Note: the PDK is modified. The flow below ran on ASAP7 with modified .lib files, in which the cells' delays, pin capacitances and power were randomly rescaled. The results are therefore not those of the original ASAP7. The other PDK files (.lef, .gds, wire RC) are unchanged.

File: src/rtl/election_controller.sv
// EVM tally sequencer: opens/closes the poll, counts one vote per handshake,
// then scans the counters one candidate per cycle to find the winner.
module election_controller #(
    parameter int NUM_CAND    = 3,
    parameter int CNT_W       = 4,
    parameter int LOCK_CYCLES = 4
) (
    input  logic             clk,
    input  logic             rst_n,
    input  logic             start_i,
    input  logic             close_i,
    input  logic             vote_valid_i,
    input  logic [3:0]       vote_sel_i,
    output logic             vote_ready_o,
    output logic             vote_ack_o,
    output logic             vote_rej_o,
    output logic [1:0]       state_o,
    output logic             result_valid_o,
    output logic [3:0]       winner_cand_o,
    output logic [CNT_W-1:0] winner_votes_o,
    output logic             tie_o,
    output logic             overflow_o
);
    localparam int LW = $clog2(LOCK_CYCLES + 1);
    localparam logic [CNT_W-1:0] CNT_MAX = {CNT_W{1'b1}};

    // state  | meaning
    // IDLE   | after reset, waiting for start_i
    // VOTING | poll open, one vote per handshake, lockout between votes
    // TALLY  | sequential max-search, one candidate per cycle
    // RESULT | winner outputs valid and held until next start_i
    typedef enum logic [1:0] {
        IDLE   = 2'd0,
        VOTING = 2'd1,
        TALLY  = 2'd2,
        RESULT = 2'd3
    } state_t;

    state_t           state;
    logic [CNT_W-1:0] cnt [NUM_CAND];
    logic [LW-1:0]    lockout;
    logic [3:0]       idx;
    logic [3:0]       max_idx;
    logic [CNT_W-1:0] max_cnt;
    logic             tie;

    logic [CNT_W-1:0] scan_val;
    logic [CNT_W-1:0] nxt_cnt;
    logic [3:0]       nxt_idx;
    logic             nxt_tie;
    logic             accept;
    logic             sel_ok;
    logic             last;

    assign state_o      = state;
    assign vote_ready_o = (state == VOTING) && (lockout == '0);
    assign accept       = vote_valid_i && vote_ready_o;
    assign sel_ok       = vote_sel_i < 4'(NUM_CAND);
    assign last         = idx == 4'(NUM_CAND - 1);

    // One step of the max-search; equal counts move the winner to the later index.
    always_comb begin
        scan_val = '0;
        for (int i = 0; i < NUM_CAND; i++)
            if (idx == 4'(i)) scan_val = cnt[i];
        nxt_cnt = max_cnt;
        nxt_idx = max_idx;
        nxt_tie = tie;
        if (idx == 4'd0) begin
            nxt_cnt = scan_val;
            nxt_idx = 4'd0;
            nxt_tie = 1'b0;
        end else if (scan_val > max_cnt) begin
            nxt_cnt = scan_val;
            nxt_idx = idx;
            nxt_tie = 1'b0;
        end else if (scan_val == max_cnt) begin
            nxt_idx = idx;
            nxt_tie = 1'b1;
        end
    end

    always_ff @(posedge clk or negedge rst_n) begin
        if (!rst_n) begin
            state          <= IDLE;
            for (int i = 0; i < NUM_CAND; i++) cnt[i] <= '0;
            lockout        <= '0;
            idx            <= '0;
            max_idx        <= '0;
            max_cnt        <= '0;
            tie            <= 1'b0;
            vote_ack_o     <= 1'b0;
            vote_rej_o     <= 1'b0;
            result_valid_o <= 1'b0;
            winner_cand_o  <= '0;
            winner_votes_o <= '0;
            tie_o          <= 1'b0;
            overflow_o     <= 1'b0;
        end else begin
            vote_ack_o <= 1'b0;
            vote_rej_o <= 1'b0;
            case (state)
                IDLE, RESULT: begin
                    if (start_i) begin
                        state          <= VOTING;
                        for (int i = 0; i < NUM_CAND; i++) cnt[i] <= '0;
                        lockout        <= '0;
                        overflow_o     <= 1'b0;
                        tie_o          <= 1'b0;
                        winner_cand_o  <= '0;
                        winner_votes_o <= '0;
                        result_valid_o <= 1'b0;
                    end
                end
                VOTING: begin
                    if (lockout != '0) lockout <= lockout - 1'b1;
                    if (accept) begin
                        lockout <= LW'(LOCK_CYCLES);
                        if (sel_ok) begin
                            vote_ack_o <= 1'b1;
                            for (int i = 0; i < NUM_CAND; i++) begin
                                if (vote_sel_i == 4'(i)) begin
                                    if (cnt[i] == CNT_MAX) overflow_o <= 1'b1;
                                    else cnt[i] <= cnt[i] + 1'b1;
                                end
                            end
                        end else begin
                            vote_rej_o <= 1'b1;
                        end
                    end
                    if (close_i) begin
                        state   <= TALLY;
                        lockout <= '0;
                        idx     <= '0;
                    end
                end
                TALLY: begin
                    max_cnt <= nxt_cnt;
                    max_idx <= nxt_idx;
                    tie     <= nxt_tie;
                    idx     <= idx + 4'd1;
                    if (last) begin
                        state          <= RESULT;
                        result_valid_o <= 1'b1;
                        winner_cand_o  <= nxt_idx + 4'd1;
                        winner_votes_o <= nxt_cnt;
                        tie_o          <= nxt_tie;
                    end
                end
                default: state <= IDLE;
            endcase
        end
    end
endmodule

File: config.mk
export PLATFORM = asap7
export DESIGN_NAME = election_controller
export DESIGN_NICKNAME = d
export VERILOG_FILES = /design/src/rtl/election_controller.sv
export SDC_FILE = /design/constraint.sdc
export NUM_CORES = 1
export LEC_CHECK = 0
export BUFFER_PORTS_ARGS = -buffer_cell BUFx2_ASAP7_75t_R
export CORE_UTILIZATION = 35
export CORNER = TC
export CTS_CLUSTER_DIAMETER = 5
export DETAILED_ROUTE_END_ITERATION = 16
export HOLD_SLACK_MARGIN = 6.0
export SYNTH_ARGS = -nofsm -noshare
export SYNTH_HDL_FRONTEND = slang
export SYNTH_SLANG_ARGS = --single-unit
export TC_NLDM_LIB_FILES = /design/modified/asap7sc7p5t_AO_RVT_TT_nldm_211120.lib /design/modified/asap7sc7p5t_INVBUF_RVT_TT_nldm_220122.lib /design/modified/asap7sc7p5t_OA_RVT_TT_nldm_211120.lib /design/modified/asap7sc7p5t_SIMPLE_RVT_TT_nldm_211120.lib /design/modified/asap7sc7p5t_SEQ_RVT_TT_nldm_220123.lib
export TNS_END_PERCENT = 30
File: constraint.sdc
# times in ps, capacitances in fF
create_clock -name clk -period 1310 [get_ports clk]
set_input_delay 196.5 -clock clk [delete_from_list [all_inputs] [get_ports clk]]
set_output_delay 196.5 -clock clk [all_outputs]
set_load 0.5 [all_outputs]
File: asap7_excerpts/config.mk
# Some lines of asap7/config.mk
# A value set with ?= is a default, which the design's own settings replace.
export DONT_USE_CELLS          = *x1p*_ASAP7* *xp*_ASAP7*
export DONT_USE_CELLS          += SDF* ICG*
export MIN_ROUTING_LAYER       ?= M2
export MIN_CLK_ROUTING_LAYER   ?= M4
export MAX_ROUTING_LAYER       ?= M7
File: asap7_excerpts/tech.lef
# Some lines of asap7/lef/asap7_tech_1x_201209.lef
LAYER M1
  TYPE ROUTING ;
  DIRECTION VERTICAL ;
  PITCH 0.036 ;
  WIDTH 0.018 ;
END M1
LAYER M2
  TYPE ROUTING ;
  DIRECTION HORIZONTAL ;
  WIDTH 0.018 ;
  PITCH 0.045 0.036 ;
END M2
LAYER M3
  TYPE ROUTING ;
  DIRECTION VERTICAL ;
  PITCH 0.036 ;
  WIDTH 0.018 ;
END M3
LAYER M4
  TYPE ROUTING ;
  DIRECTION HORIZONTAL ;
  PITCH 0.048 ;
  WIDTH 0.024 ;
END M4
LAYER M5
  TYPE ROUTING ;
  DIRECTION VERTICAL ;
  PITCH 0.048 ;
  WIDTH 0.024 ;
END M5
LAYER M6
  TYPE ROUTING ;
  DIRECTION HORIZONTAL ;
  PITCH 0.064 ;
  WIDTH 0.032 ;
END M6
LAYER M7
  TYPE ROUTING ;
  DIRECTION VERTICAL ;
  PITCH 0.064 ;
  WIDTH 0.032 ;
  TYPE ROUTING ;
  DIRECTION VERTICAL ;
END M7
# Some lines of asap7/lef/asap7sc7p5t_28_R_1x_220121a.lef
SITE asap7sc7p5t
  CLASS CORE ;
  SIZE 0.054 BY 0.270 ;
END asap7sc7p5t
File: asap7_excerpts/setRC.tcl
# Some lines of asap7/setRC.tcl
# Resistance in kohm and capacitance in fF, per um of wire. Final timing uses extracted values instead.
set_layer_rc -layer M2 -resistance 4.62311E-02 -capacitance 1.84542E-01
set_layer_rc -layer M3 -resistance 3.63251E-02 -capacitance 1.53955E-01
set_layer_rc -layer M4 -resistance 2.03083E-02 -capacitance 1.89434E-01
set_layer_rc -layer M5 -resistance 1.93005E-02 -capacitance 1.71593E-01
set_layer_rc -layer M6 -resistance 1.18619E-02 -capacitance 1.76146E-01
set_layer_rc -layer M7 -resistance 1.25311E-02 -capacitance 1.47030E-01
set_wire_rc -signal -resistance 3.23151E-02 -capacitance 1.73323E-01
set_wire_rc -clock -resistance 5.13971E-02 -capacitance 1.44549E-01
File: asap7_excerpts/modified/cells.lib
/* Modified .lib (not the original ASAP7 values) */
/* Excerpt of the modified library that the flow read. Cells: for some kinds of gate, the type with
   the most instances after synthesis of run 1. Some cells of the worst setup path after synthesis
   of run 1 are included. Some of that path's arcs have their delay table, with only the index
   points near the path's slews and loads. Further tables are examples, with their first few index
   points only. All files have the units and conditions of the first. Other cells, attributes and
   tables are omitted. */
/* /design/modified/asap7sc7p5t_AO_RVT_TT_nldm_211120.lib (modified) */
library (asap7sc7p5t_AO_RVT_TT_nldm_211120) {
  delay_model : table_lookup;
  capacitive_load_unit (1,ff);
  leakage_power_unit : "1pW";
  time_unit : "1ps";
  voltage_unit : "1V";
  nom_voltage : 0.7;
  lu_table_template (delay_template_7x7_x1) {
    variable_1 : input_net_transition;
    variable_2 : total_output_net_capacitance;
  }
  power_lut_template (power_template_7x7_x1) {
    variable_1 : input_transition_time;
    variable_2 : total_output_net_capacitance;
  }
  cell (AO21x1_ASAP7_75t_R) {
    area : 0.08748;
    leakage_power () {
      value : 219.613;
    }
    pin (Y) {
      direction : output;
      function : "(A1 * A2) + (B)";
      timing () {
        related_pin : "A2";
        timing_sense : positive_unate;
        timing_type : combinational;
        cell_rise (delay_template_7x7_x1) {
          index_1 ("10, 20");
          index_2 ("0.72, 1.44");
          values ( \
            "17.4127, 20.5426", \
            "20.1619, 23.2804" \
          );
        }
      }
      internal_power () {
        related_pin : "B";
        when : "(!A1 * !A2)";
        rise_power (power_template_7x7_x1) {
          index_1 ("5, 10, 20");
          index_2 ("0.72, 1.44");
          values ( \
            "0.068729, 0.0714857", \
            "0.0659002, 0.0685012", \
            "0.0631285, 0.0653206" \
          );
        }
      }
    }
    pin (A1) {
      direction : input;
      capacitance : 0.533784;
      rise_capacitance : 0.533784;
      fall_capacitance : 0.52558;
    }
    pin (A2) {
      direction : input;
      capacitance : 0.547219;
      rise_capacitance : 0.547219;
      fall_capacitance : 0.546826;
    }
    pin (B) {
      direction : input;
      capacitance : 0.547908;
      rise_capacitance : 0.54193;
      fall_capacitance : 0.547908;
    }
  }
}
/* /design/modified/asap7sc7p5t_INVBUF_RVT_TT_nldm_220122.lib (modified) */
library (asap7sc7p5t_INVBUF_RVT_TT_nldm_211120) {
  lu_table_template (delay_template_7x7_x1) {
    variable_1 : input_net_transition;
    variable_2 : total_output_net_capacitance;
  }
  power_lut_template (power_template_7x7_x1) {
    variable_1 : input_transition_time;
    variable_2 : total_output_net_capacitance;
  }
  cell (BUFx2_ASAP7_75t_R) {
    area : 0.0729;
    leakage_power () {
      value : 188.268;
    }
    pin (Y) {
      direction : output;
      function : "A";
      timing () {
        related_pin : "A";
        timing_sense : positive_unate;
        timing_type : combinational;
        cell_rise (delay_template_7x7_x1) {
          index_1 ("5, 10, 20");
          index_2 ("1.44, 2.88, 5.76");
          values ( \
            "24.5089, 29.3074, 37.9543", \
            "27.0816, 31.7793, 40.5847", \
            "31.757, 36.4864, 45.0952" \
          );
        }
      }
    }
    pin (A) {
      direction : input;
      capacitance : 0.470166;
      rise_capacitance : 0.470166;
      fall_capacitance : 0.470122;
    }
  }
  cell (INVx1_ASAP7_75t_R) {
    area : 0.04374;
    leakage_power () {
      value : 78.273;
    }
    pin (Y) {
      direction : output;
      function : "!A";
      timing () {
        related_pin : "A";
        timing_sense : negative_unate;
        timing_type : combinational;
        cell_rise (delay_template_7x7_x1) {
          index_1 ("5, 10");
          index_2 ("1.44, 2.88");
          values ( \
            "13.9746, 22.1172", \
            "16.4946, 24.5843" \
          );
        }
      }
      internal_power () {
        related_pin : "A";
        rise_power (power_template_7x7_x1) {
          index_1 ("5, 10");
          index_2 ("0.72, 1.44, 2.88");
          values ( \
            "0.0996923, 0.102301, 0.104063", \
            "0.0953143, 0.0977752, 0.0985287" \
          );
        }
      }
    }
    pin (A) {
      direction : input;
      capacitance : 0.762511;
      rise_capacitance : 0.762511;
      fall_capacitance : 0.762166;
    }
  }
}
/* /design/modified/asap7sc7p5t_OA_RVT_TT_nldm_211120.lib (modified) */
library (asap7sc7p5t_OA_RVT_TT_nldm_211120) {
  lu_table_template (delay_template_7x7_x1) {
    variable_1 : input_net_transition;
    variable_2 : total_output_net_capacitance;
  }
  cell (OA21x2_ASAP7_75t_R) {
    area : 0.10206;
    leakage_power () {
      value : 380.539;
    }
    pin (Y) {
      direction : output;
      function : "(A1 * B) + (A2 * B)";
      timing () {
        related_pin : "A1";
        timing_sense : positive_unate;
        timing_type : combinational;
        cell_rise (delay_template_7x7_x1) {
          index_1 ("20, 40");
          index_2 ("1.44, 2.88");
          values ( \
            "38.2621, 43.619", \
            "46.5026, 51.9754" \
          );
        }
      }
    }
    pin (A1) {
      direction : input;
      capacitance : 0.593512;
      rise_capacitance : 0.585445;
      fall_capacitance : 0.593512;
    }
    pin (A2) {
      direction : input;
      capacitance : 0.625833;
      rise_capacitance : 0.624799;
      fall_capacitance : 0.625833;
    }
    pin (B) {
      direction : input;
      capacitance : 0.61274;
      rise_capacitance : 0.61274;
      fall_capacitance : 0.604669;
    }
  }
}
/* /design/modified/asap7sc7p5t_SIMPLE_RVT_TT_nldm_211120.lib (modified) */
library (asap7sc7p5t_SIMPLE_RVT_TT_nldm_211120) {
  lu_table_template (delay_template_7x7_x1) {
    variable_1 : input_net_transition;
    variable_2 : total_output_net_capacitance;
  }
  cell (AND3x1_ASAP7_75t_R) {
    area : 0.08748;
    leakage_power () {
      value : 100.76;
    }
    pin (Y) {
      direction : output;
      function : "(A * B * C)";
    }
    pin (A) {
      direction : input;
      capacitance : 0.660526;
      rise_capacitance : 0.659794;
      fall_capacitance : 0.660526;
    }
    pin (B) {
      direction : input;
      capacitance : 0.619377;
      rise_capacitance : 0.619377;
      fall_capacitance : 0.606033;
    }
    pin (C) {
      direction : input;
      capacitance : 0.618565;
      rise_capacitance : 0.618565;
      fall_capacitance : 0.60399;
    }
  }
  cell (AND3x2_ASAP7_75t_R) {
    area : 0.10206;
    pin (Y) {
      direction : output;
      function : "(A * B * C)";
      timing () {
        related_pin : "B";
        timing_sense : positive_unate;
        timing_type : combinational;
        cell_rise (delay_template_7x7_x1) {
          index_1 ("20, 40");
          index_2 ("2.88, 5.76");
          values ( \
            "47.3396, 56.6701", \
            "53.2231, 62.5581" \
          );
        }
      }
    }
    pin (A) {
      direction : input;
      capacitance : 0.661313;
      rise_capacitance : 0.659866;
      fall_capacitance : 0.661313;
    }
    pin (B) {
      direction : input;
      capacitance : 0.616902;
      rise_capacitance : 0.616902;
      fall_capacitance : 0.604093;
    }
    pin (C) {
      direction : input;
      capacitance : 0.654208;
      rise_capacitance : 0.654208;
      fall_capacitance : 0.64049;
    }
  }
  cell (MAJx2_ASAP7_75t_R) {
    area : 0.13122;
    leakage_power () {
      value : 397.215;
    }
    pin (Y) {
      direction : output;
      function : "(A * B) + (A * C) + (B * C)";
      timing () {
        related_pin : "A";
        timing_sense : positive_unate;
        timing_type : combinational;
        cell_rise (delay_template_7x7_x1) {
          index_1 ("5, 10, 20");
          index_2 ("1.44, 2.88");
          values ( \
            "23.1149, 27.2166", \
            "24.6884, 28.7819", \
            "28.1387, 32.2162" \
          );
        }
      }
    }
    pin (A) {
      direction : input;
      capacitance : 0.585666;
      rise_capacitance : 0.585309;
      fall_capacitance : 0.585666;
    }
    pin (B) {
      direction : input;
      capacitance : 1.10516;
      rise_capacitance : 1.09639;
      fall_capacitance : 1.10516;
    }
    pin (C) {
      direction : input;
      capacitance : 0.93983;
      rise_capacitance : 0.93983;
      fall_capacitance : 0.939014;
    }
  }
  cell (NAND2x1_ASAP7_75t_R) {
    area : 0.08748;
    leakage_power () {
      value : 115.869;
    }
    pin (Y) {
      direction : output;
      function : "(!A) + (!B)";
      timing () {
        related_pin : "A";
        timing_sense : negative_unate;
        timing_type : combinational;
        cell_rise (delay_template_7x7_x1) {
          index_1 ("5, 10");
          index_2 ("0.72, 1.44");
          values ( \
            "15.4619, 19.8785", \
            "18.0178, 22.5795" \
          );
        }
      }
    }
    pin (A) {
      direction : input;
      capacitance : 0.821852;
      rise_capacitance : 0.821852;
      fall_capacitance : 0.791796;
    }
    pin (B) {
      direction : input;
      capacitance : 0.821975;
      rise_capacitance : 0.82074;
      fall_capacitance : 0.821975;
    }
  }
  cell (NOR2x1_ASAP7_75t_R) {
    area : 0.08748;
    leakage_power () {
      value : 118.991;
    }
    pin (Y) {
      direction : output;
      function : "(!A * !B)";
      timing () {
        related_pin : "A";
        timing_sense : negative_unate;
        timing_type : combinational;
        cell_rise (delay_template_7x7_x1) {
          index_1 ("5, 10, 20");
          index_2 ("0.72, 1.44");
          values ( \
            "8.45149, 11.0064", \
            "9.82071, 12.3957", \
            "11.9946, 14.86" \
          );
        }
      }
    }
    pin (A) {
      direction : input;
      capacitance : 1.02139;
      rise_capacitance : 0.983018;
      fall_capacitance : 1.02139;
    }
    pin (B) {
      direction : input;
      capacitance : 1.03752;
      rise_capacitance : 1.03752;
      fall_capacitance : 1.035;
    }
  }
  cell (OR3x1_ASAP7_75t_R) {
    area : 0.08748;
    leakage_power () {
      value : 163.986;
    }
    pin (Y) {
      direction : output;
      function : "(A) + (B) + (C)";
      timing () {
        related_pin : "A";
        timing_sense : positive_unate;
        timing_type : combinational;
        cell_rise (delay_template_7x7_x1) {
          index_1 ("5, 10");
          index_2 ("0.72, 1.44, 2.88");
          values ( \
            "19.691, 24.2202, 32.8274", \
            "22.171, 26.6917, 35.3125" \
          );
        }
      }
    }
    pin (A) {
      direction : input;
      capacitance : 0.585594;
      rise_capacitance : 0.585594;
      fall_capacitance : 0.583518;
    }
    pin (B) {
      direction : input;
      capacitance : 0.547531;
      rise_capacitance : 0.536326;
      fall_capacitance : 0.547531;
    }
    pin (C) {
      direction : input;
      capacitance : 0.547815;
      rise_capacitance : 0.535563;
      fall_capacitance : 0.547815;
    }
  }
  cell (TIEHIx1_ASAP7_75t_R) {
    area : 0.04374;
    leakage_power () {
      value : 0.955748;
    }
    pin (H) {
      direction : output;
      function : "1";
    }
  }
  cell (XNOR2x2_ASAP7_75t_R) {
    area : 0.16038;
    leakage_power () {
      value : 245.998;
    }
    pin (Y) {
      direction : output;
      function : "(A * B) + (!A * !B)";
      timing () {
        related_pin : "A";
        timing_sense : positive_unate;
        timing_type : combinational;
        when : "B";
        cell_rise (delay_template_7x7_x1) {
          index_1 ("5, 10");
          index_2 ("1.44, 2.88, 5.76");
          values ( \
            "21.4503, 25.0704, 31.2872", \
            "22.5813, 26.2009, 32.4189" \
          );
        }
      }
    }
    pin (A) {
      direction : input;
      capacitance : 0.904569;
      rise_capacitance : 0.900605;
      fall_capacitance : 0.904569;
    }
    pin (B) {
      direction : input;
      capacitance : 0.874524;
      rise_capacitance : 0.874524;
      fall_capacitance : 0.777266;
    }
  }
}
/* /design/modified/asap7sc7p5t_SEQ_RVT_TT_nldm_220123.lib (modified) */
library (asap7sc7p5t_SEQ_RVT_TT_nldm_220123) {
  lu_table_template (delay_template_7x7) {
    variable_1 : input_net_transition;
    variable_2 : total_output_net_capacitance;
  }
  power_lut_template (passive_power_template_7x1) {
    variable_1 : input_transition_time;
  }
  cell (DFFASRHQNx1_ASAP7_75t_R) {
    area : 0.37908;
    leakage_power () {
      value : 314.525;
    }
    pin (QN) {
      direction : output;
      function : "IQN";
      timing () {
        related_pin : "CLK";
        timing_sense : non_unate;
        timing_type : rising_edge;
        cell_rise (delay_template_7x7) {
          index_1 ("5, 10");
          index_2 ("0.72, 1.44");
          values ( \
            "46.6703, 51.3901", \
            "48.2397, 52.958" \
          );
        }
      }
    }
    pin (CLK) {
      direction : input;
      capacitance : 0.425867;
      rise_capacitance : 0.425867;
      fall_capacitance : 0.424208;
      internal_power () {
        when : "(!D * !RESETN * !SETN * !QN)";
        rise_power (passive_power_template_7x1) {
          index_1 ("5, 10");
          values ( \
            "0.253663, 0.250903" \
          );
        }
      }
    }
    pin (D) {
      direction : input;
      capacitance : 0.516745;
      rise_capacitance : 0.516745;
      fall_capacitance : 0.514055;
    }
    pin (RESETN) {
      direction : input;
      capacitance : 0.680607;
      rise_capacitance : 0.680607;
      fall_capacitance : 0.678338;
    }
    pin (SETN) {
      direction : input;
      capacitance : 0.993094;
      rise_capacitance : 0.991061;
      fall_capacitance : 0.993094;
    }
    ff (IQN,IQNN) {
      clear : "!SETN";
      clocked_on : "CLK";
      next_state : "!D";
      preset : "!RESETN";
    }
  }
}
The following results are with the modified .lib, not the original.
Word-level counts from Yosys, hierarchy flattened --
Index checks and enable logic that the tools add are counted.
Cells by class: add/subtract/negate cells 6, multiply operators 0, div/mod/pow operators 0, order comparisons 2, eq/ne operators 23, shift operators 0, muxes and demuxes 57, bitwise logic cells 0, reduce and logical (&&, ||, !) cells 19
Operators with widths (count):
- 4-bit two-way mux | 18
- 12-bit two-way mux | 3
- 12-bit case mux with 2 select lines | 1
- 4-bit case mux with 2 select lines | 3
- 4-bit by 1-bit adder with 4-bit output, second input constant | 5
- 1-bit two-way mux | 20
- 6-bit AND reduction | 3
- 2-bit inequality test, second input constant | 8
- 4-bit == test, second input constant | 3
- 3-bit two-way mux | 4
- 3-bit AND reduction | 3
- 4-bit by 1-bit == test with 1-bit output, second input constant | 2
- 4-bit by 2-bit == test with 1-bit output, second input constant | 2
- 4-bit zero test | 2
- 2-bit two-way mux | 3
- 2-bit by 1-bit inequality test with 1-bit output, second input constant | 3
- 1-bit case mux with 2 select lines | 3
- 2-bit case mux with 3 select lines | 1
- 3-bit case mux with 2 select lines | 1
- 2-bit nonzero test | 3
- 2-bit == test, second input constant | 2
- 4-bit == test | 1
- 4-bit greater-than comparator | 1
- 4-bit by 2-bit < comparator with 1-bit output, second input constant | 1
- other kinds (10) | 11
Storage, ports and cells: register bits after elaboration 43, latch bits 0, bits in writable memories 0, bits in read-only memories 0, bits of input ports 9, output and inout port bits 16, word-level logic and storage cells 123, memories kept 0

Depth between registers and ports, before layout --
Gate-level depths: netlist of run 1.
word-level depth 11, gate-level depth with buffers 12, depth with buffers taken out 9

Least setup slack after synthesis of run 1 --
Ideal clock, no wire load.
path type input to register, start point in vote_sel_i[0], end point reg cnt[10] in the netlist's numbering, setup time 20.4 ps, arrival 539.0 ps, required time 1289.6 ps, setup slack 750.6 ps, stages 9, buffers on the path 0, path through INVx1 > OA21x2 > AND5x1 > OA21x2 > AND3x1 > AND3x2 > AND2x2 > AO21x1 > OA21x2
On the way: longest elaborated chain between the ends 3, elaborated cells on any way between the ends 5, those cells by class 1 x order compare; 2 x eq/ne; 2 x reduce/logical
RTL lines:
- from (decl) | line 13 | input logic [3:0] vote_sel_i,
- 4-bit by 2-bit < comparator with 1-bit output or 4-bit zero test (tied branches) | line 58, 122
- 2-bit inequality test (no source line) or 2-bit by 1-bit inequality test with 1-bit output (tied branches)
- 6-bit AND reduction (no source line) (*)
- to (signal, indexed assignment) | line 124 | else cnt[i] <= cnt[i] + 1'b1;
- to (decl) | line 40 | logic [CNT_W-1:0] cnt [NUM_CAND];
Every way passes the cells marked *; elsewhere a longest branch is shown, timed or not. A chain may end at the register's enable or synchronous reset.

Worst setup path in the final report of run 1 --
start point reg idx[1], end point reg max_cnt[1]
On the way: longest elaborated chain between the ends 7, elaborated cells on any way between the ends 9, those cells by class 1 x order compare; 2 x eq/ne; 5 x mux; 1 x reduce/logical
RTL lines:
- from (decl) | line 42 | logic [3:0] idx;
- from (signal assigned) | line 141 | idx <= idx + 4'd1;
- 4-bit zero test | line 65, 69
- 4-bit two-way mux (3 in series) | line 65 | if (idx == 4'(i)) scan_val = cnt[i];
- 4-bit greater-than comparator | line 73 | end else if (scan_val > max_cnt) begin
- 4-bit two-way mux | line 73
- 4-bit two-way mux (*) | line 69 | if (idx == 4'd0) begin
- to (signal assigned) | line 138 | max_cnt <= nxt_cnt;
- to (decl) | line 44 | logic [CNT_W-1:0] max_cnt;
Marks and branches as above.

Use of the excerpt's cells after synthesis of run 1 --
Instances and area:
- DFFASRHQNx1 | count 43, area 16.300 sq um
- INVx1 | count 42, area 1.837 sq um
- AO21x1 | count 26, area 2.274 sq um
- AND3x1 | count 18, area 1.575 sq um
- NAND2x1 | count 18, area 1.575 sq um
- OA21x2 | count 17, area 1.735 sq um
- OR3x1 | count 15, area 1.312 sq um
- NOR2x1 | count 12, area 1.050 sq um
- XNOR2x2 | count 6, area 0.962 sq um
- BUFx2 | count 5, area 0.364 sq um
- MAJx2 | count 2, area 0.262 sq um
- AND3x2 | count 2, area 0.204 sq um
- TIEHIx1 | count 1, area 0.044 sq um
- types not in the excerpt (23) | count 87, area 10.191 sq um
- total | count 294, area 39.687 sq um

Cell delays on the worst setup path before layout of run 1 --
Ideal clock, no wire load.
Launch: path type input to register, input arrival 196.5 ps
Arcs:
- INVx1 | pins A to Y, transitions fall to rise, input slew 0.0 ps, load 2.41 fF, cell delay 17.0 ps
- OA21x2 | pins A1 to Y, transitions rise to rise, input slew 32.7 ps, load 1.60 fF, cell delay 44.1 ps
- AND5x1 | pins E to Y, transitions rise to rise, input slew 19.8 ps, load 1.14 fF, cell delay 58.9 ps
- OA21x2 | pins A2 to Y, transitions rise to rise, input slew 27.4 ps, load 2.19 fF, cell delay 42.9 ps
- AND3x1 | pins C to Y, transitions rise to rise, input slew 24.0 ps, load 1.24 fF, cell delay 39.0 ps
- AND3x2 | pins B to Y, transitions rise to rise, input slew 23.1 ps, load 4.61 fF, cell delay 53.9 ps
- AND2x2 | pins B to Y, transitions rise to rise, input slew 37.8 ps, load 1.60 fF, cell delay 38.6 ps
- AO21x1 | pins A2 to Y, transitions rise to rise, input slew 17.7 ps, load 0.62 fF, cell delay 19.1 ps
- OA21x2 | pins A2 to Y, transitions rise to rise, input slew 9.9 ps, load 0.52 fF, cell delay 29.0 ps
End of the path: arrival 539.0 ps, required time 1289.6 ps, setup slack 750.6 ps

The following results are with the modified .lib, not the original.
==> results of run 1 <==
how the worst min path moves through the flow:
stage | from | to | slack [ps]
final | overflow_o | overflow_o | 53
after global routing | overflow_o | overflow_o | 56
after CTS | overflow_o | overflow_o | 53
after detailed placement | overflow_o | overflow_o | 54
after global placement | overflow_o | overflow_o | 54
after floorplan | overflow_o | overflow_o | 52
registers in the layout, indices dropped and copies added, names as in the netlist:
name and cells:
cnt 12, idx 4, lockout 3, max_cnt 4
max_idx 4, overflow_o 1, result_valid_o 1, state_o 2
tie 1, tie_o 1, vote_ack_o 1, vote_rej_o 1
winner_cand_o 4, winner_votes_o 4
power by group:
group	internal [mW]	total, mW	switching, mW	leakage (nW)
registers	0.0405	0.0536	0.0131	7.10
logic	0.0460	0.111	0.0646	36.2
clock network	0.00537	0.0174	0.0120	0.941
total	0.0918	0.182	0.0897	44.3
worst reg2reg max path, stage by stage, from the launching register on:
cell         delay, ps
DFFASRHQNx1         99
INVx1               72
OA21x2              59
OR4x1               68
XNOR2x1             33
OR4x2               89
NAND2x2             51
AO21x1              46
NAND2x1             37
OA21x2              49
kinds of logic (layout without fill, tap and decap cells):
kind of cell    count (synthesis)  count (layout)  synth area share
simple gates                  102             102            0.2362
compound gates                 85              85            0.2428
buf+inv                        54              76           0.07384
flops                          43              43            0.4107
xor+xnor                        7               7           0.02866
fa+ha+maj                       2               2          0.006613
other cells                     1              43          0.001102
routing by layer:
layer,routed length [um],GRT usage,vias up
M7,0,0,-
M6,0,0,0
M5,5,0.007351,0
M4,47,0.01644,11
M3,375,0.1203,97
M2,330,0.1386,1580
M1,-,-,1085
per-stage QoR:
stage	total power, mW	setup slack, ps	instance area (um^2)	instances	util
final	0.1816	708.1	45.30	436	0.4065
after global routing	0.1907	690.5	45.30	436	0.4065
after floorplan	0.1530	750.6	41.52	336	-
after global placement	0.1648	701.2	44.63	428	0.4004
after CTS	0.1823	714.9	45.30	436	0.4065
after detailed placement	0.1656	695.2	44.63	428	0.4004
area by class of cell:
cell class	count	area, um^2	share of cell area
clock buffer	8	0.6707	0.01481
inverter	43	1.925	0.04248
multi-input combinational	196	20.41	0.4506
sequential	43	16.30	0.3598
tap	78	2.274	0.05021
tie	43	1.881	0.04152
timing repair buffer	25	1.837	0.04055
cells in the final DEF (no fill, tap or decap), drive strengths merged, types with 2 or more instances in the layout:
master	count
OR3	15
INV	43
OR4	6
OA21	17
OA211	5
XNOR2	7
AO21	26
AOI21	7
AO22	4
DFFASRHQN	43
AO221	4
NOR2	12
OAI21	12
AND2	17
AND3	20
NAND2	19
AND4	2
AO32	2
MAJ	2
OR2	6
AO211	2
AOI211	5
BUF	33
AND5	2
TIEHI	43
==> results.toml, run 1 <==
[clock_tree]
clk_pin_slew_worst_paths_ps = 53
cts_num_sinks = 43
clock_path_buffers = 2
cts_tree = "done"
root_buffer = "BUFx2"
cts_hold_buffers = 0
postCtsSetupBuffers = 0
clk_latency_ps = 79
htreeDepth = 2
cts_buffers = 5
post_cts_resize_count = 0

[worst_setup_path]
path_depth = 9
endpoint = "max_cnt[1]"
worstPathArrival_ps = 680
cp_top_family = "simple AND/OR/NAND/NOR gates"
cp_num_buf_inv = 1
end_kind = "flip-flop"
ff2ff_path_depth = 9
criticalPathCategory = "reg -> reg"
crit_fanout = 12
r2r_end = "max_cnt[1]"
cp_common_cell = "OA21x2"
cp.required_ps = 1388
path_cells = "INVx1 -> OA21x2 -> OR4x1 -> XNOR2x1 -> OR4x2 -> NAND2x2 -> AO21x1 -> NAND2x1 -> OA21x2"
max_stage_delay_ps = 99
r2r-start = "idx[1]"
reg2reg_slack_ps = 708
crit_path_start = "idx[1]"
startpoint_type = "flip-flop"
cp_slowest_cell = "DFFASRHQNx1"

[synthesis]
async_flop_share = 1.000
ys_types = 36
synth_flop_cell = "DFFASRHQNx1"
synthTopCellsByArea = "DFFASRHQNx1 (41%), AO21x1 (5.7%), INVx1 (4.6%), OA21x2 (4.4%), AND3x1 (4.0%)"
netlist_instances = 294
avgSynthCellArea_um2 = 0.1350
ys_seq_area_frac = 0.4107
synth_area_um2 = 39.69
synth_top_area_share = 0.4107
synth-seq-cells = 43
yosysMostFrequentCell = "DFFASRHQNx1"
synthTopCellsByCount = "DFFASRHQNx1 (43), INVx1 (42), AO21x1 (26)"
yosysTopAreaCell = "DFFASRHQNx1"
yosys_warnings = 1

[placement]
detailedPlacementHpwl_um = 564.9
gp_congestion = 0.5536
io_buffer_count = 24

[grt]
grt_max_degree = 44
overflow = 0
grt_pass1_wl_um = 1239
grtUsageTotal = 0.05812
grt_pass1_vias = 2546

[die]
dieArea_um2 = 160.0
die_x_um = 12.65
initial_utilization = 0.3561
core-area_um2 = 111.5
rows = 39
io_pins = 25
die_h_um = 12.65

[final_layout]
n_antenna_cell = 0
fillers = 588
final_nets = 366
drive_gt1_frac = 0.2598
area_delta_synth_final_pct = 14.14

[timing]
finalSetupTns_ps = 0
hold_viol = 0
drv_slew = 0
worst_slew_pin_slew_ps = 179.5
relSlewSlack = 0.4392
finalClockSkew_ps = 6.665
fin_crit_sh = 0.4595
holdWs_ps = 52.93
max_freq_ghz = 1.661
setup_violations = 0
period_minus_slack_ps = 601.9
rsz0062_at_grt = "no"

[job]
drv_cap = 0

[routing]
wl_per_cell_um = 1.741
num_vias = 2773
detail_route.iter0.violations = 80
dr.pass1.iters = 3
antenna_left = 0
drt_wl_total_um = 759
viasPerCell = 6.360
post-route-drc-count = 0

[run_status]
status = "completed"

[power_and_ir_drop]
powerDensity_nw_per_um2 = 4008
ir_drop_uv = 1633
leakagePower_nw = 44.29

[min_path]
hold-path-cell-count = 1
hp-class = "reg -> reg"
Power figures use the tool's default switching activity.
==> inputs of run 2 (changes only) <==
==> constraint.sdc (replaced) <==
# times in ps, capacitances in fF
create_clock -name clk -period 576 [get_ports clk]
set_input_delay 86.4 -clock clk [delete_from_list [all_inputs] [get_ports clk]]
set_output_delay 86.4 -clock clk [all_outputs]
set_load 0.5 [all_outputs]
The following results are with the modified .lib, not the original.
==> results.toml, run 2 (synthesis results as in run 1) <==
[timing]
rsz0062_at_grt = "no"
finalSetupTns_ps = 0
finalClockSkew_ps = 6.427
hold_viol = 0
fin_crit_sh = 0.9588
drv_slew = 0
fin_ws_ps = 23.72
period_minus_slack_ps = 552.3
setup_violations = 0
relSlewSlack = 0.2102
worst_slew_pin_slew_ps = 252.7
max_freq_ghz = 1.811

[grt]
grt_max_degree = 44
grtUsageTotal = 0.05748
grt_pass1_wl_um = 1239
overflow = 0
grt_pass1_vias = 2561

[die]
rows = 39
die_h_um = 12.65
die_x_um = 12.65
core-area_um2 = 111.5
io_pins = 25
dieArea_um2 = 160.0
initial_utilization = 0.3561

[routing]
antenna_left = 0
post-route-drc-count = 0
num_vias = 2755
drt_wl_total_um = 741
viasPerCell = 6.319
wl_per_cell_um = 1.700
dr.pass1.iters = 4
detail_route.iter0.violations = 48

[clock_tree]
clk_latency_ps = 79
postCtsSetupBuffers = 0
cts_num_sinks = 43
htreeDepth = 2
clk_pin_slew_worst_paths_ps = 53
cts_tree = "done"
clock_path_buffers = 2
cts_buffers = 5
root_buffer = "BUFx2"

[placement]
io_buffer_count = 24
dpl_worst_slack_ps = 18.92
gp_congestion = 0.5518
detailedPlacementHpwl_um = 569.6

[worst_setup_path]
reg2reg_slack_ps = 24
r2r_end = "max_cnt[0]"
startpoint_type = "flip-flop"
crit_fanout = 9
ff2ff_path_depth = 9
end_kind = "flip-flop"
worstPathArrival_ps = 629
criticalPathCategory = "reg -> reg"
cp.required_ps = 653
r2r-start = "idx[0]"

[min_path]
hold-path-cell-count = 2
hp-class = "in -> reg"
holdPathEnd = "vote_ack_o"
min-delay-start = "vote_valid_i"

[power_and_ir_drop]
ir_drop_uv = 2977
powerDensity_nw_per_um2 = 9079
leakagePower_nw = 44.41

[final_layout]
largest_register_ffs = 12
area_delta_synth_final_pct = 14.07
fillers = 573
largest-register = "cnt"
final_nets = 367
drive_gt1_frac = 0.2626
n_antenna_cell = 0
layout_common_cells = "DFFASRHQNx1 (43), TIEHIx1 (43), INVx1 (41), BUFx2 (29), AO21x1 (26)"

[job]
drv_cap = 0

[run_status]
status = "completed"
run 2: area by class of cell:
class                           instances  area [um^2]  area share
Tie cell                               43        1.881     0.04155
Inverter                               43        1.939     0.04283
Clock inverter                          1      0.05832    0.001288
Tap cell                               78        2.274     0.05024
Multi-Input combinational cell        196        20.41      0.4509
Clock buffer                            6       0.4811     0.01063
Sequential cell                        43        16.30      0.3601
Timing Repair Buffer                   26        1.925     0.04251
run 2: worst max-delay path, cell delays in order, from the launching register on:
cell and delay, ps:
DFFASRHQNx1 83, INVx1 53, OA21x2 49, OR4x1 68, XNOR2x1 33, OR4x2 88, NAND2x2 47, AO21x1 45
NAND2x1 33, OA21x2 48
run 2: how the worst max path moves through the flow:
stage | from | to | slack, ps
3_3_place_gp | idx[1] | max_cnt[0] | 27
6_report | idx[0] | max_cnt[0] | 24
2_1_floorplan | idx[1] | winner_votes_o[0] | 66
3_5_place_dp | idx[1] | max_cnt[1] | 19
5_1_grt | idx[0] | max_cnt[1] | 10
4_1_cts | idx[1] | max_cnt[1] | 8
run 2: layer usage:
| metal | GRT usage | vias to the layer above | wire (um) |
|---|---|---|---|
| M5 | 0.008112 | 0 | 8 |
| M6 | 0 | 0 | 0 |
| M1 | - | 1086 | - |
| M4 | 0.01890 | 14 | 50 |
| M7 | 0 | - | 0 |
| M2 | 0.1417 | 1555 | 321 |
| M3 | 0.1126 | 100 | 360 |
run 2: repair_timing:
item                                    4_1_cts  5_1_grt
hold buffers                                  0        0
resized for setup                             0        1
endpoints found under the setup margin        0        7
run 2: report_power, final:
| part | internal [mW] | switching [mW] |
|---|---|---|
| Sequential | 0.0921 | 0.0272 |
| Combinational | 0.106 | 0.150 |
| Clock | 0.00911 | 0.0267 |
run 2: per-stage QoR:
step / std cells / util / hold WS, ps / power, mW / area [um^2]
final: 436 / 0.4062 / 43.92 / 0.4110 / 45.27
after global routing: 436 / 0.4062 / 38.22 / 0.4327 / 45.27
after CTS: 436 / 0.4061 / 43.29 / 0.4129 / 45.26
after detailed placement: 429 / 0.4012 / 54.20 / 0.3781 / 44.72
after global placement: 429 / 0.4012 / 53.94 / 0.3758 / 44.72
after floorplan: 336 / - / 51.96 / 0.3480 / 41.52
